--- src/rtl/reg_writeback_queue.sv ---
// Write-back request FIFO in front of the 32x32 register bank. It drains one
// entry per clock into the bank write port and forwards pending data to readers.
module reg_writeback_queue #(
    parameter int DEPTH  = 4,
    parameter int DATA_W = 32,
    parameter int ADDR_W = 5
) (
    input  logic                     clk,
    input  logic                     rst_n,
    input  logic                     in_valid,
    output logic                     in_ready,
    input  logic [ADDR_W-1:0]        in_reg,
    input  logic [DATA_W-1:0]        in_data,
    input  logic                     hold,
    output logic                     RegEn,
    output logic [ADDR_W-1:0]        WriteReg,
    output logic [DATA_W-1:0]        WriteData,
    input  logic [ADDR_W-1:0]        LookReg,
    output logic                     LookHit,
    output logic [DATA_W-1:0]        LookData,
    output logic [$clog2(DEPTH):0]   count
);

    localparam int PTR_W = $clog2(DEPTH);
    localparam int CNT_W = PTR_W + 1;

    logic [ADDR_W-1:0] reg_q  [DEPTH];
    logic [DATA_W-1:0] data_q [DEPTH];
    logic [PTR_W-1:0]  wr_ptr_q, wr_ptr_d;
    logic [PTR_W-1:0]  rd_ptr_q, rd_ptr_d;
    logic [CNT_W-1:0]  count_q, count_d;

    logic push, pop, not_empty;

    assign not_empty = (count_q != '0);
    assign in_ready  = (count_q != CNT_W'(DEPTH));
    // Writes to register 0 are consumed by the handshake but never stored.
    assign push      = in_valid && in_ready && (in_reg != '0);
    assign pop       = not_empty && !hold;

    assign RegEn     = pop;
    assign WriteReg  = not_empty ? reg_q[rd_ptr_q]  : '0;
    assign WriteData = not_empty ? data_q[rd_ptr_q] : '0;
    assign count     = count_q;

    always_comb begin
        wr_ptr_d = push ? wr_ptr_q + PTR_W'(1) : wr_ptr_q;
        rd_ptr_d = pop  ? rd_ptr_q + PTR_W'(1) : rd_ptr_q;
        count_d  = count_q + CNT_W'(push) - CNT_W'(pop);
    end

    always_ff @(posedge clk or negedge rst_n) begin
        if (!rst_n) begin
            wr_ptr_q <= '0;
            rd_ptr_q <= '0;
            count_q  <= '0;
            for (int i = 0; i < DEPTH; i++) begin
                reg_q[i]  <= '0;
                data_q[i] <= '0;
            end
        end else begin
            wr_ptr_q <= wr_ptr_d;
            rd_ptr_q <= rd_ptr_d;
            count_q  <= count_d;
            if (push) begin
                reg_q[wr_ptr_q]  <= in_reg;
                data_q[wr_ptr_q] <= in_data;
            end
        end
    end

    // Per-slot match: a slot is live when its age from the head is below count.
    logic [DEPTH-1:0] slot_match;

    genvar gi;
    generate
        for (gi = 0; gi < DEPTH; gi++) begin : g_slot
            logic [PTR_W-1:0] age;
            assign age = PTR_W'(gi) - rd_ptr_q;
            assign slot_match[gi] = ({1'b0, age} < count_q) && (reg_q[gi] == LookReg);
        end
    endgenerate

    // Walk oldest to youngest so the youngest match is the one left standing.
    logic [PTR_W-1:0] look_idx;
    always_comb begin
        LookHit  = 1'b0;
        LookData = '0;
        look_idx = '0;
        if (LookReg != '0) begin
            for (int i = 0; i < DEPTH; i++) begin
                look_idx = rd_ptr_q + PTR_W'(i);
                if (slot_match[look_idx]) begin
                    LookHit  = 1'b1;
                    LookData = data_q[look_idx];
                end
            end
        end
    end

endmodule

--- config.mk ---
export PLATFORM = asap7
export DESIGN_NAME = reg_writeback_queue
export DESIGN_NICKNAME = d
export VERILOG_FILES = /design/src/rtl/reg_writeback_queue.sv
export SDC_FILE = /design/constraint.sdc
export NUM_CORES = 1
export LEC_CHECK = 0
export ABC_AREA = 1
export BUFFER_PORTS_ARGS = -buffer_cell BUFx2_ASAP7_75t_R
export CELL_PAD_IN_SITES_DETAIL_PLACEMENT = 1
export CELL_PAD_IN_SITES_GLOBAL_PLACEMENT = 1
export CORE_AREA = 1 1 26.1 26.3
export CORNER = WC
export DETAILED_ROUTE_END_ITERATION = 6
export DIE_AREA = 0 0 27.1 27.3
export GPL_ROUTABILITY_DRIVEN = 0
export HOLD_SLACK_MARGIN = 8.0
export PLACE_DENSITY_LB_ADDON = 0.3
export SYNTH_ARGS = -nofsm -noshare
export SYNTH_HDL_FRONTEND = slang
export SYNTH_SLANG_ARGS = --single-unit
export TNS_END_PERCENT = 1
--- constraint.sdc ---
# times in ps, capacitances in fF
create_clock -name clk -period 1430 [get_ports clk]
set_input_delay 357.5 -clock clk [delete_from_list [all_inputs] [get_ports clk]]
set_output_delay 357.5 -clock clk [all_outputs]
set_load 1 [all_outputs]
==> impl_metrics.json, run 1 <==
{
  "status": "completed",
  "cts_buffers": 17,
  "synth_compound_gate_area_share": 0.340,
  "netlist_top_cells_area": "DFFASRHQNx1 (32%), AO21x1 (15%), NOR2x1 (12%), AOI21x1 (12%), AND2x2 (8.1%)",
  "clk_pin_slew_ps": 19,
  "cts.sinks": 155,
  "slowest_stage": "BUFx6f",
  "netlist.area_leader.share": 0.315,
  "relSlewSlack": 0.117,
  "crit_path_cell_trace": "BUFx2, XNOR2x2, OR2x2, NOR2x1, AOI21x1, OAI21x1, OAI21x1, INVx4, BUFx6f, AOI21x1, NAND2x1, AOI21x1, BUFx2",
  "crit_path_end_kind": "primary output",
  "cts-root-buf": "BUFx8",
  "worst_slew_pin_slew_ps": 283,
  "synthCells": 1523,
  "finalCriticalPeriod_ps": 1270,
  "grt_pass1_vias": 13300,
  "ios": 121,
  "skew_ps": 17.6,
  "path_class": "input pin to primary output",
  "netlist_area_sq_um": 186,
  "grtUsageTotal": 0.0818,
  "die_width_um": 27.1,
  "synthXorXnorAreaFrac": 0.0285,
  "first_pass_iters": 3,
  "setup_viol_count_final": 0,
  "crit_path_frequent_cell": "AOI21x1",
  "clockBufferDepth": 2,
  "syn2layout_area_growth_pct": 11.7,
  "diodes": 0,
  "path_max_fanout": 24,
  "yosys_warnings": 1,
  "finalSetupTns_ps": 0,
  "synth_top_area_cell": "DFFASRHQNx1",
  "async_flop_share": 1.00,
  "synth_comb_area_leader": "compound AO/OA/AOI/OAI gates",
  "drtIter0Drc": 185,
  "placeableCoreArea_sq_um": 629,
  "synthFlopType": "DFFASRHQNx1",
  "grt_pass1_wl_um": 7430,
  "wl_um": 4910,
  "yosys.area_share.simple": 0.246,
  "grt_max_degree": 104,
  "max_freq_mhz": 787,
  "slew_violations": 0,
  "start_util": 0.296,
  "postCtsSetupBuffers": 0,
  "synth_common_cells": "AO21x1 (316), NOR2x1 (250), AOI21x1 (186)",
  "slowest_delay_ps": 68,
  "final_antenna_net_count": 0,
  "hold_class": "flop to flop",
  "rows": 93,
  "syn_avg_cell_area_sq_um": 0.122,
  "finalHoldViolCount": 0,
  "cap_violations": 0,
  "dr_wl_m3_um": 2370,
  "die_area_sq_um": 740,
  "cts_resized": 0,
  "clock_latency_ps": 126,
  "tritoncts": "done",
  "synth-adder-area-share": 0.00110,
  "routedWlPerCell_um": 2.56,
  "avgViaCountPerCell": 7.22,
  "drive_gt1_frac": 0.253,
  "synth_seq_area_share": 0.315,
  "wl_m4_um": 287,
  "nets": 1767,
  "synthDistinctLibCells": 28,
  "cp.required_ps": 1073,
  "final.period_utilization": 0.888,
  "wl_m2_um": 2070,
  "rsz0062_at_grt": "no",
  "fill_cells": 3664,
  "crit_path_start_kind": "input pin",
  "port_buffers": 120,
  "yosysMostFrequentCell": "AO21x1",
  "yosys_register_bits": 155,
  "htree_levels": 4,
  "drc": 0,
  "cp.arrival_ps": 913,
  "hpwlAfterDp_um": 3260,
  "die_h_um": 27.3,
  "post-place-ws_ps": 166,
  "overflow": 0,
  "setup_ws_ps": 160,
  "cts.hold.buffers_added": 0,
  "vias": 13900
}
-- metal layers --
layer	global-route usage	vias up	share of wire
M7	0	-	0
M6	0	0	0
M5	0.0258	2	0.036
M4	0.0197	118	0.059
M3	0.164	456	0.48
M2	0.189	8004	0.42
M1	-	5274	-
-- cell usage in the layout, fill, tap and decap left out, types with 2 or more instances in the layout --
master | netlist | layout
TIEHIx1 | 1 | 155
BUFx2 | 103 | 131
INVx4 | 0 | 5
BUFx3 | 17 | 5
XOR2x2 | 19 | 19
INVx1 | 51 | 50
NOR2x1 | 250 | 250
INVx6 | 0 | 2
BUFx8 | 0 | 5
BUFx16f | 0 | 16
BUFx5 | 0 | 8
AO21x1 | 316 | 316
AOI21x1 | 186 | 186
BUFx6f | 7 | 8
OAI21x1 | 83 | 83
XNOR2x2 | 13 | 13
DFFASRHQNx1 | 155 | 155
AND2x2 | 172 | 172
BUFx10 | 0 | 4
OA21x2 | 41 | 41
AND5x1 | 2 | 2
NAND2x1 | 87 | 87
INVx3 | 3 | 3
INVx2 | 4 | 3
OR3x1 | 4 | 4
-- path summary, 6_finish.rpt --
kind / from / end / cells past startpoint / slack, ps
max: LookReg[1] / LookData[14] / 13 / 160
min: data_q[62]$_DFFE_PN0P_ / data_q[62]$_DFFE_PN0P_ / 2 / 113
max reg2reg: count[1]$_DFF_PN0_ / data_q[87]$_DFFE_PN0P_ / 8 / 729
min reg2reg: data_q[62]$_DFFE_PN0P_ / data_q[62]$_DFFE_PN0P_ / 2 / 113
max in group asynchronous: rst_n / reg_q[6]$_DFFE_PN0P_ / 2 / 945
min in group asynchronous: rst_n / data_q[79]$_DFFE_PN0P_ / 1 / 246
-- stage by stage --
step                      instance area [sq um]  std cells  hold slack [ps]   util
after global placement                      201       1887              113  0.319
after detailed placement                    201       1887              113  0.319
final                                       208       1919              113  0.331
after global routing                        208       1919              115  0.331
after floorplan                             193       1677              109      -
after CTS                                   208       1919              113  0.331
-- kinds of logic after synthesis --
logic type,after synthesis
simple gates,521
buf+inv,185
compound gates,627
other cells,1
flops,155
xor+xnor,33
fa+ha+maj,1
-- state kept, by name, indices dropped and copies added (netlist names) --
signal,cells
count,3
data_q,128
rd_ptr_q,2
reg_q,20
wr_ptr_q,2
-- critical path, delay by kind of cell --
family | cells | cell delay (ps)
AOI/OAI and AO/OA | 5 | 166
xor gates and xnor gates | 1 | 64
buffers and inverters | 4 | 209
and+or+nand+nor | 3 | 90
-- area by class of cell --
type	instances	area, sq um	area share
well taps	186	5.42	0.0261
inverters	58	2.80	0.0135
clock buffers	26	6.90	0.0332
multi-input cells	1182	115	0.552
clock inverters	6	0.554	0.00266
tie cells	155	6.78	0.0326
repair buffers	151	12.0	0.0578
flip-flops and latches	155	58.8	0.283
Power of run 1 is not shown: default switching activity piles up to over one toggle a cycle in this logic, so the estimate is an artifact.
==> inputs of run 2 (changes only) <==
Settings changed: PLACE_DENSITY_LB_ADDON 0.3 to 0.1.
==> impl_metrics.json, run 2 (synthesis results as in run 1) <==
{
  "path_class": "flop to primary output",
  "worst_slew_pin_slew_ps": 249,
  "tritoncts": "done",
  "cp.required_ps": 1073,
  "rr_startpoint": "count[1]$_DFF_PN0_",
  "largest_reg_flops": 128,
  "crit_path_start": "rd_ptr_q[1]$_DFFE_PN0P_",
  "placeableCoreArea_sq_um": 629,
  "drtIter0Drc": 221,
  "die_h_um": 27.3,
  "clk_pin_slew_ps": 19,
  "post-place-ws_ps": 140,
  "syn2layout_area_growth_pct": 11.3,
  "layout_commonest_cell": "AO21x1",
  "first_pass_iters": 2,
  "htree_levels": 4,
  "ios": 121,
  "slew_violations": 0,
  "setup_viol_count_final": 0,
  "crit_path_end_kind": "primary output",
  "diodes": 0,
  "crit_path_start_kind": "flop",
  "cts_buffers": 17,
  "setup_ws_ps": 94.4,
  "hold-worst-slack_ps": 113,
  "hp-start": "data_q[113]$_DFFE_PN0P_",
  "cts-root-buf": "BUFx8",
  "cts_resized": 0,
  "cts.hold.buffers_added": 0,
  "avgViaCountPerCell": 7.11,
  "drc": 0,
  "path_max_fanout": 59,
  "regMostFlops": "data_q",
  "finalSetupTns_ps": 0,
  "hold_class": "flop to flop",
  "wl_um": 4990,
  "relSlewSlack": 0.222,
  "grt_max_degree": 75,
  "hpwlAfterDp_um": 3300,
  "rows": 93,
  "start_util": 0.296,
  "overflow": 0,
  "layout_common_cells": "AO21x1 (316), NOR2x1 (250), AOI21x1 (186)",
  "cp.arrival_ps": 978,
  "vias": 13600,
  "port_buffers": 120,
  "nets": 1763,
  "skew_ps": 9.91,
  "final.period_utilization": 0.934,
  "clockBufferDepth": 2,
  "drive_gt1_frac": 0.251,
  "die_width_um": 27.1,
  "postCtsSetupBuffers": 0,
  "finalHoldViolCount": 0,
  "final_antenna_net_count": 0,
  "cap_violations": 0,
  "clock_latency_ps": 118,
  "cts.sinks": 155,
  "routedWlPerCell_um": 2.60,
  "grt_pass1_vias": 13200,
  "status": "completed",
  "grtUsageTotal": 0.0832,
  "max_freq_mhz": 749,
  "finalCriticalPeriod_ps": 1336,
  "grt_pass1_wl_um": 7540,
  "die_area_sq_um": 740,
  "rsz0062_at_grt": "no"
}
==> run 2: worst max-delay path: stages (launching register included) <==
cell and delay, ps:
DFFASRHQNx1 169, INVx4 133, NAND2x1 77, AOI21x1 38
AOI21x1 32, AOI21x1 32, OAI21x1 33, OAI21x1 53
INVx4 91, BUFx6f 73, AOI21x1 30, NAND2x1 26
AOI21x1 16, BUFx2 34
==> run 2: path summary, 6_finish.rpt <==
path	end	slack (ps)	depth (start not counted)
worst max register to register	data_q[51]$_DFFE_PN0P_	748	6
max in group asynchronous	data_q[44]$_DFFE_PN0P_	972	2
worst min register to register	data_q[113]$_DFFE_PN0P_	113	2
worst max-delay path	LookData[18]	94	13
min in group asynchronous	reg_q[6]$_DFFE_PN0P_	244	1
worst min-delay path	data_q[113]$_DFFE_PN0P_	113	2
==> run 2: layer usage <==
layer / vias to the layer above / global-route usage / wire length [um]
M1: 5266 / - / -
M2: 7900 / 0.193 / 2180
M3: 362 / 0.173 / 2490
M4: 90 / 0.0209 / 210
M5: 0 / 0.0167 / 103
M6: 0 / 0 / 0
M7: - / 0 / 0
==> run 2: final cells by class <==
class / instances / area [sq um]
Inverter: 58 / 2.78
Sequential cell: 155 / 58.8
Tie cell: 155 / 6.78
Multi-Input combinational cell: 1182 / 115
Clock buffer: 28 / 6.85
Clock inverter: 4 / 0.321
Fill cell: 3660 / 422
Timing Repair Buffer: 147 / 11.6
Tap cell: 186 / 5.42
==> run 2: per-stage QoR <==
step                      cells  area (sq um)  utilization
after floorplan            1677           193            -
after global placement     1883           200        0.318
after detailed placement   1883           200        0.318
after CTS                  1915           207        0.330
after global routing       1915           207        0.330
final                      1915           207        0.330
Power of run 2 is left out for the same reason.
==> inputs of run 3 (changes only) <==
Settings changed: CTS_CLUSTER_SIZE set to 8, REMOVE_ABC_BUFFERS set to 1.
==> impl_metrics.json, run 3 (synthesis results as in run 1) <==
{
  "overflow": 0,
  "hpwlAfterDp_um": 3290,
  "relSlewSlack": 0.202,
  "tritoncts": "done",
  "final.period_utilization": 0.944,
  "crit_path_start_kind": "flop",
  "die_width_um": 27.1,
  "wl_um": 5020,
  "rsz0062_at_grt": "no",
  "r2r_slack_ps": 743,
  "first_pass_iters": 4,
  "clockBufferDepth": 2,
  "slowest_stage": "DFFASRHQNx1",
  "cts_resized": 0,
  "vias": 13700,
  "finalCriticalPeriod_ps": 1349,
  "grt_pass1_wl_um": 7550,
  "cts-root-buf": "BUFx8",
  "drive_gt1_frac": 0.250,
  "ios": 121,
  "path_buf_inv": 4,
  "port_buffers": 120,
  "htree_levels": 4,
  "grt_pass1_vias": 13000,
  "regMostFlops": "data_q",
  "routedWlPerCell_um": 2.62,
  "skew_ps": 7.91,
  "path_max_fanout": 35,
  "wl_m2_um": 2280,
  "layout_common_cells": "AO21x1 (316), NOR2x1 (250), AOI21x1 (186)",
  "avgViaCountPerCell": 7.16,
  "crit_path_cell_trace": "INVx4, NAND2x1, AOI21x1, AOI21x1, AOI21x1, OAI21x1, OAI21x1, INVx4, BUFx6f, AOI21x1, NAND2x1, AOI21x1, BUFx2",
  "die_area_sq_um": 740,
  "nets": 1763,
  "layout.cells.non_filler": 1912,
  "path_class": "flop to primary output",
  "worst_slew_pin_slew_ps": 255,
  "dr_wl_m3_um": 2400,
  "syn2layout_area_growth_pct": 11.0,
  "crit_path_frequent_cell": "AOI21x1",
  "cap_violations": 0,
  "max_freq_mhz": 741,
  "dp.cells": 1883,
  "cp.arrival_ps": 992,
  "clk_pin_slew_ps": 18,
  "setup_viol_count_final": 0,
  "placeableCoreArea_sq_um": 629,
  "cts_buffers": 17,
  "finalHoldViolCount": 0,
  "wl_m4_um": 243,
  "slowest_delay_ps": 191,
  "drtIter0Drc": 210,
  "cp_top_family": "buffers and inverters",
  "die_h_um": 27.3,
  "fill_cells": 3654,
  "slew_violations": 0,
  "status": "completed",
  "crit_path_end_kind": "primary output",
  "cts.sinks": 155,
  "postCtsSetupBuffers": 0,
  "final_antenna_net_count": 0,
  "grt_max_degree": 75,
  "rows": 93,
  "diodes": 0,
  "cp.required_ps": 1073,
  "hold_class": "flop to flop",
  "layout_commonest_cell": "AO21x1",
  "drc": 0,
  "grtUsageTotal": 0.0835,
  "start_util": 0.296,
  "cts.hold.buffers_added": 0,
  "clock_latency_ps": 116,
  "largest_reg_flops": 128
}
-- run 3: area by class of cell --
| type | instances | area (sq um) | share of cell area |
|---|---|---|---|
| well taps | 186 | 5.42 | 0.0262 |
| repair buffers | 147 | 11.7 | 0.0565 |
| clock buffers | 28 | 6.58 | 0.0318 |
| clock inverters | 1 | 0.0729 | 0.000352 |
| multi-input cells | 1182 | 115 | 0.555 |
| tie cells | 155 | 6.78 | 0.0328 |
| flip-flops and latches | 155 | 58.8 | 0.284 |
| inverters | 58 | 2.78 | 0.0135 |
-- run 3: final timing paths --
| kind | from | depth (start not counted) | endpoint |
|---|---|---|---|
| hold / removal | data_q[116]$_DFFE_PN0P_ | 2 | data_q[116]$_DFFE_PN0P_ |
| hold reg to reg | data_q[116]$_DFFE_PN0P_ | 2 | data_q[116]$_DFFE_PN0P_ |
| setup reg to reg | count[1]$_DFF_PN0_ | 8 | data_q[80]$_DFFE_PN0P_ |
| min in group asynchronous | rst_n | 1 | data_q[109]$_DFFE_PN0P_ |
| max in group asynchronous | rst_n | 2 | data_q[63]$_DFFE_PN0P_ |
| setup / recovery | rd_ptr_q[1]$_DFFE_PN0P_ | 13 | LookData[25] |
-- run 3: worst reg2reg max path: cells and delay by family (launching register included) --
kind            cells  stage delay [ps]
simple gates        5              310
buf+inv             2              162
flops               1              151
compound gates      1               32
-- run 3: metrics by stage --
| stage | setup slack, ps | util | setup TNS [ps] | hold WS (ps) | area, sq um |
|---|---|---|---|---|---|
| 6_report | 80.7 | 0.329 | 0 | 114 | 207 |
| 5_1_grt | 17.6 | 0.329 | 0 | 118 | 207 |
| 4_1_cts | 72.7 | 0.329 | 0 | 114 | 207 |
| 3_5_place_dp | 126 | 0.318 | 0 | 114 | 200 |
| 3_3_place_gp | 140 | 0.318 | 0 | 113 | 200 |
| 2_1_floorplan | -1339 | - | -71948 | 110 | 183 |
-- run 3: routing by layer --
metal / global-route usage / part of all wire / vias up
M3: 0.165 / 0.48 / 382
M4: 0.0233 / 0.048 / 84
M1: - / - / 5263
M2: 0.201 / 0.46 / 7970
M6: 0 / 0 / 0
M5: 0.0168 / 0.019 / 0
M7: 0 / 0 / -
Power of run 3 is left out for the same reason.
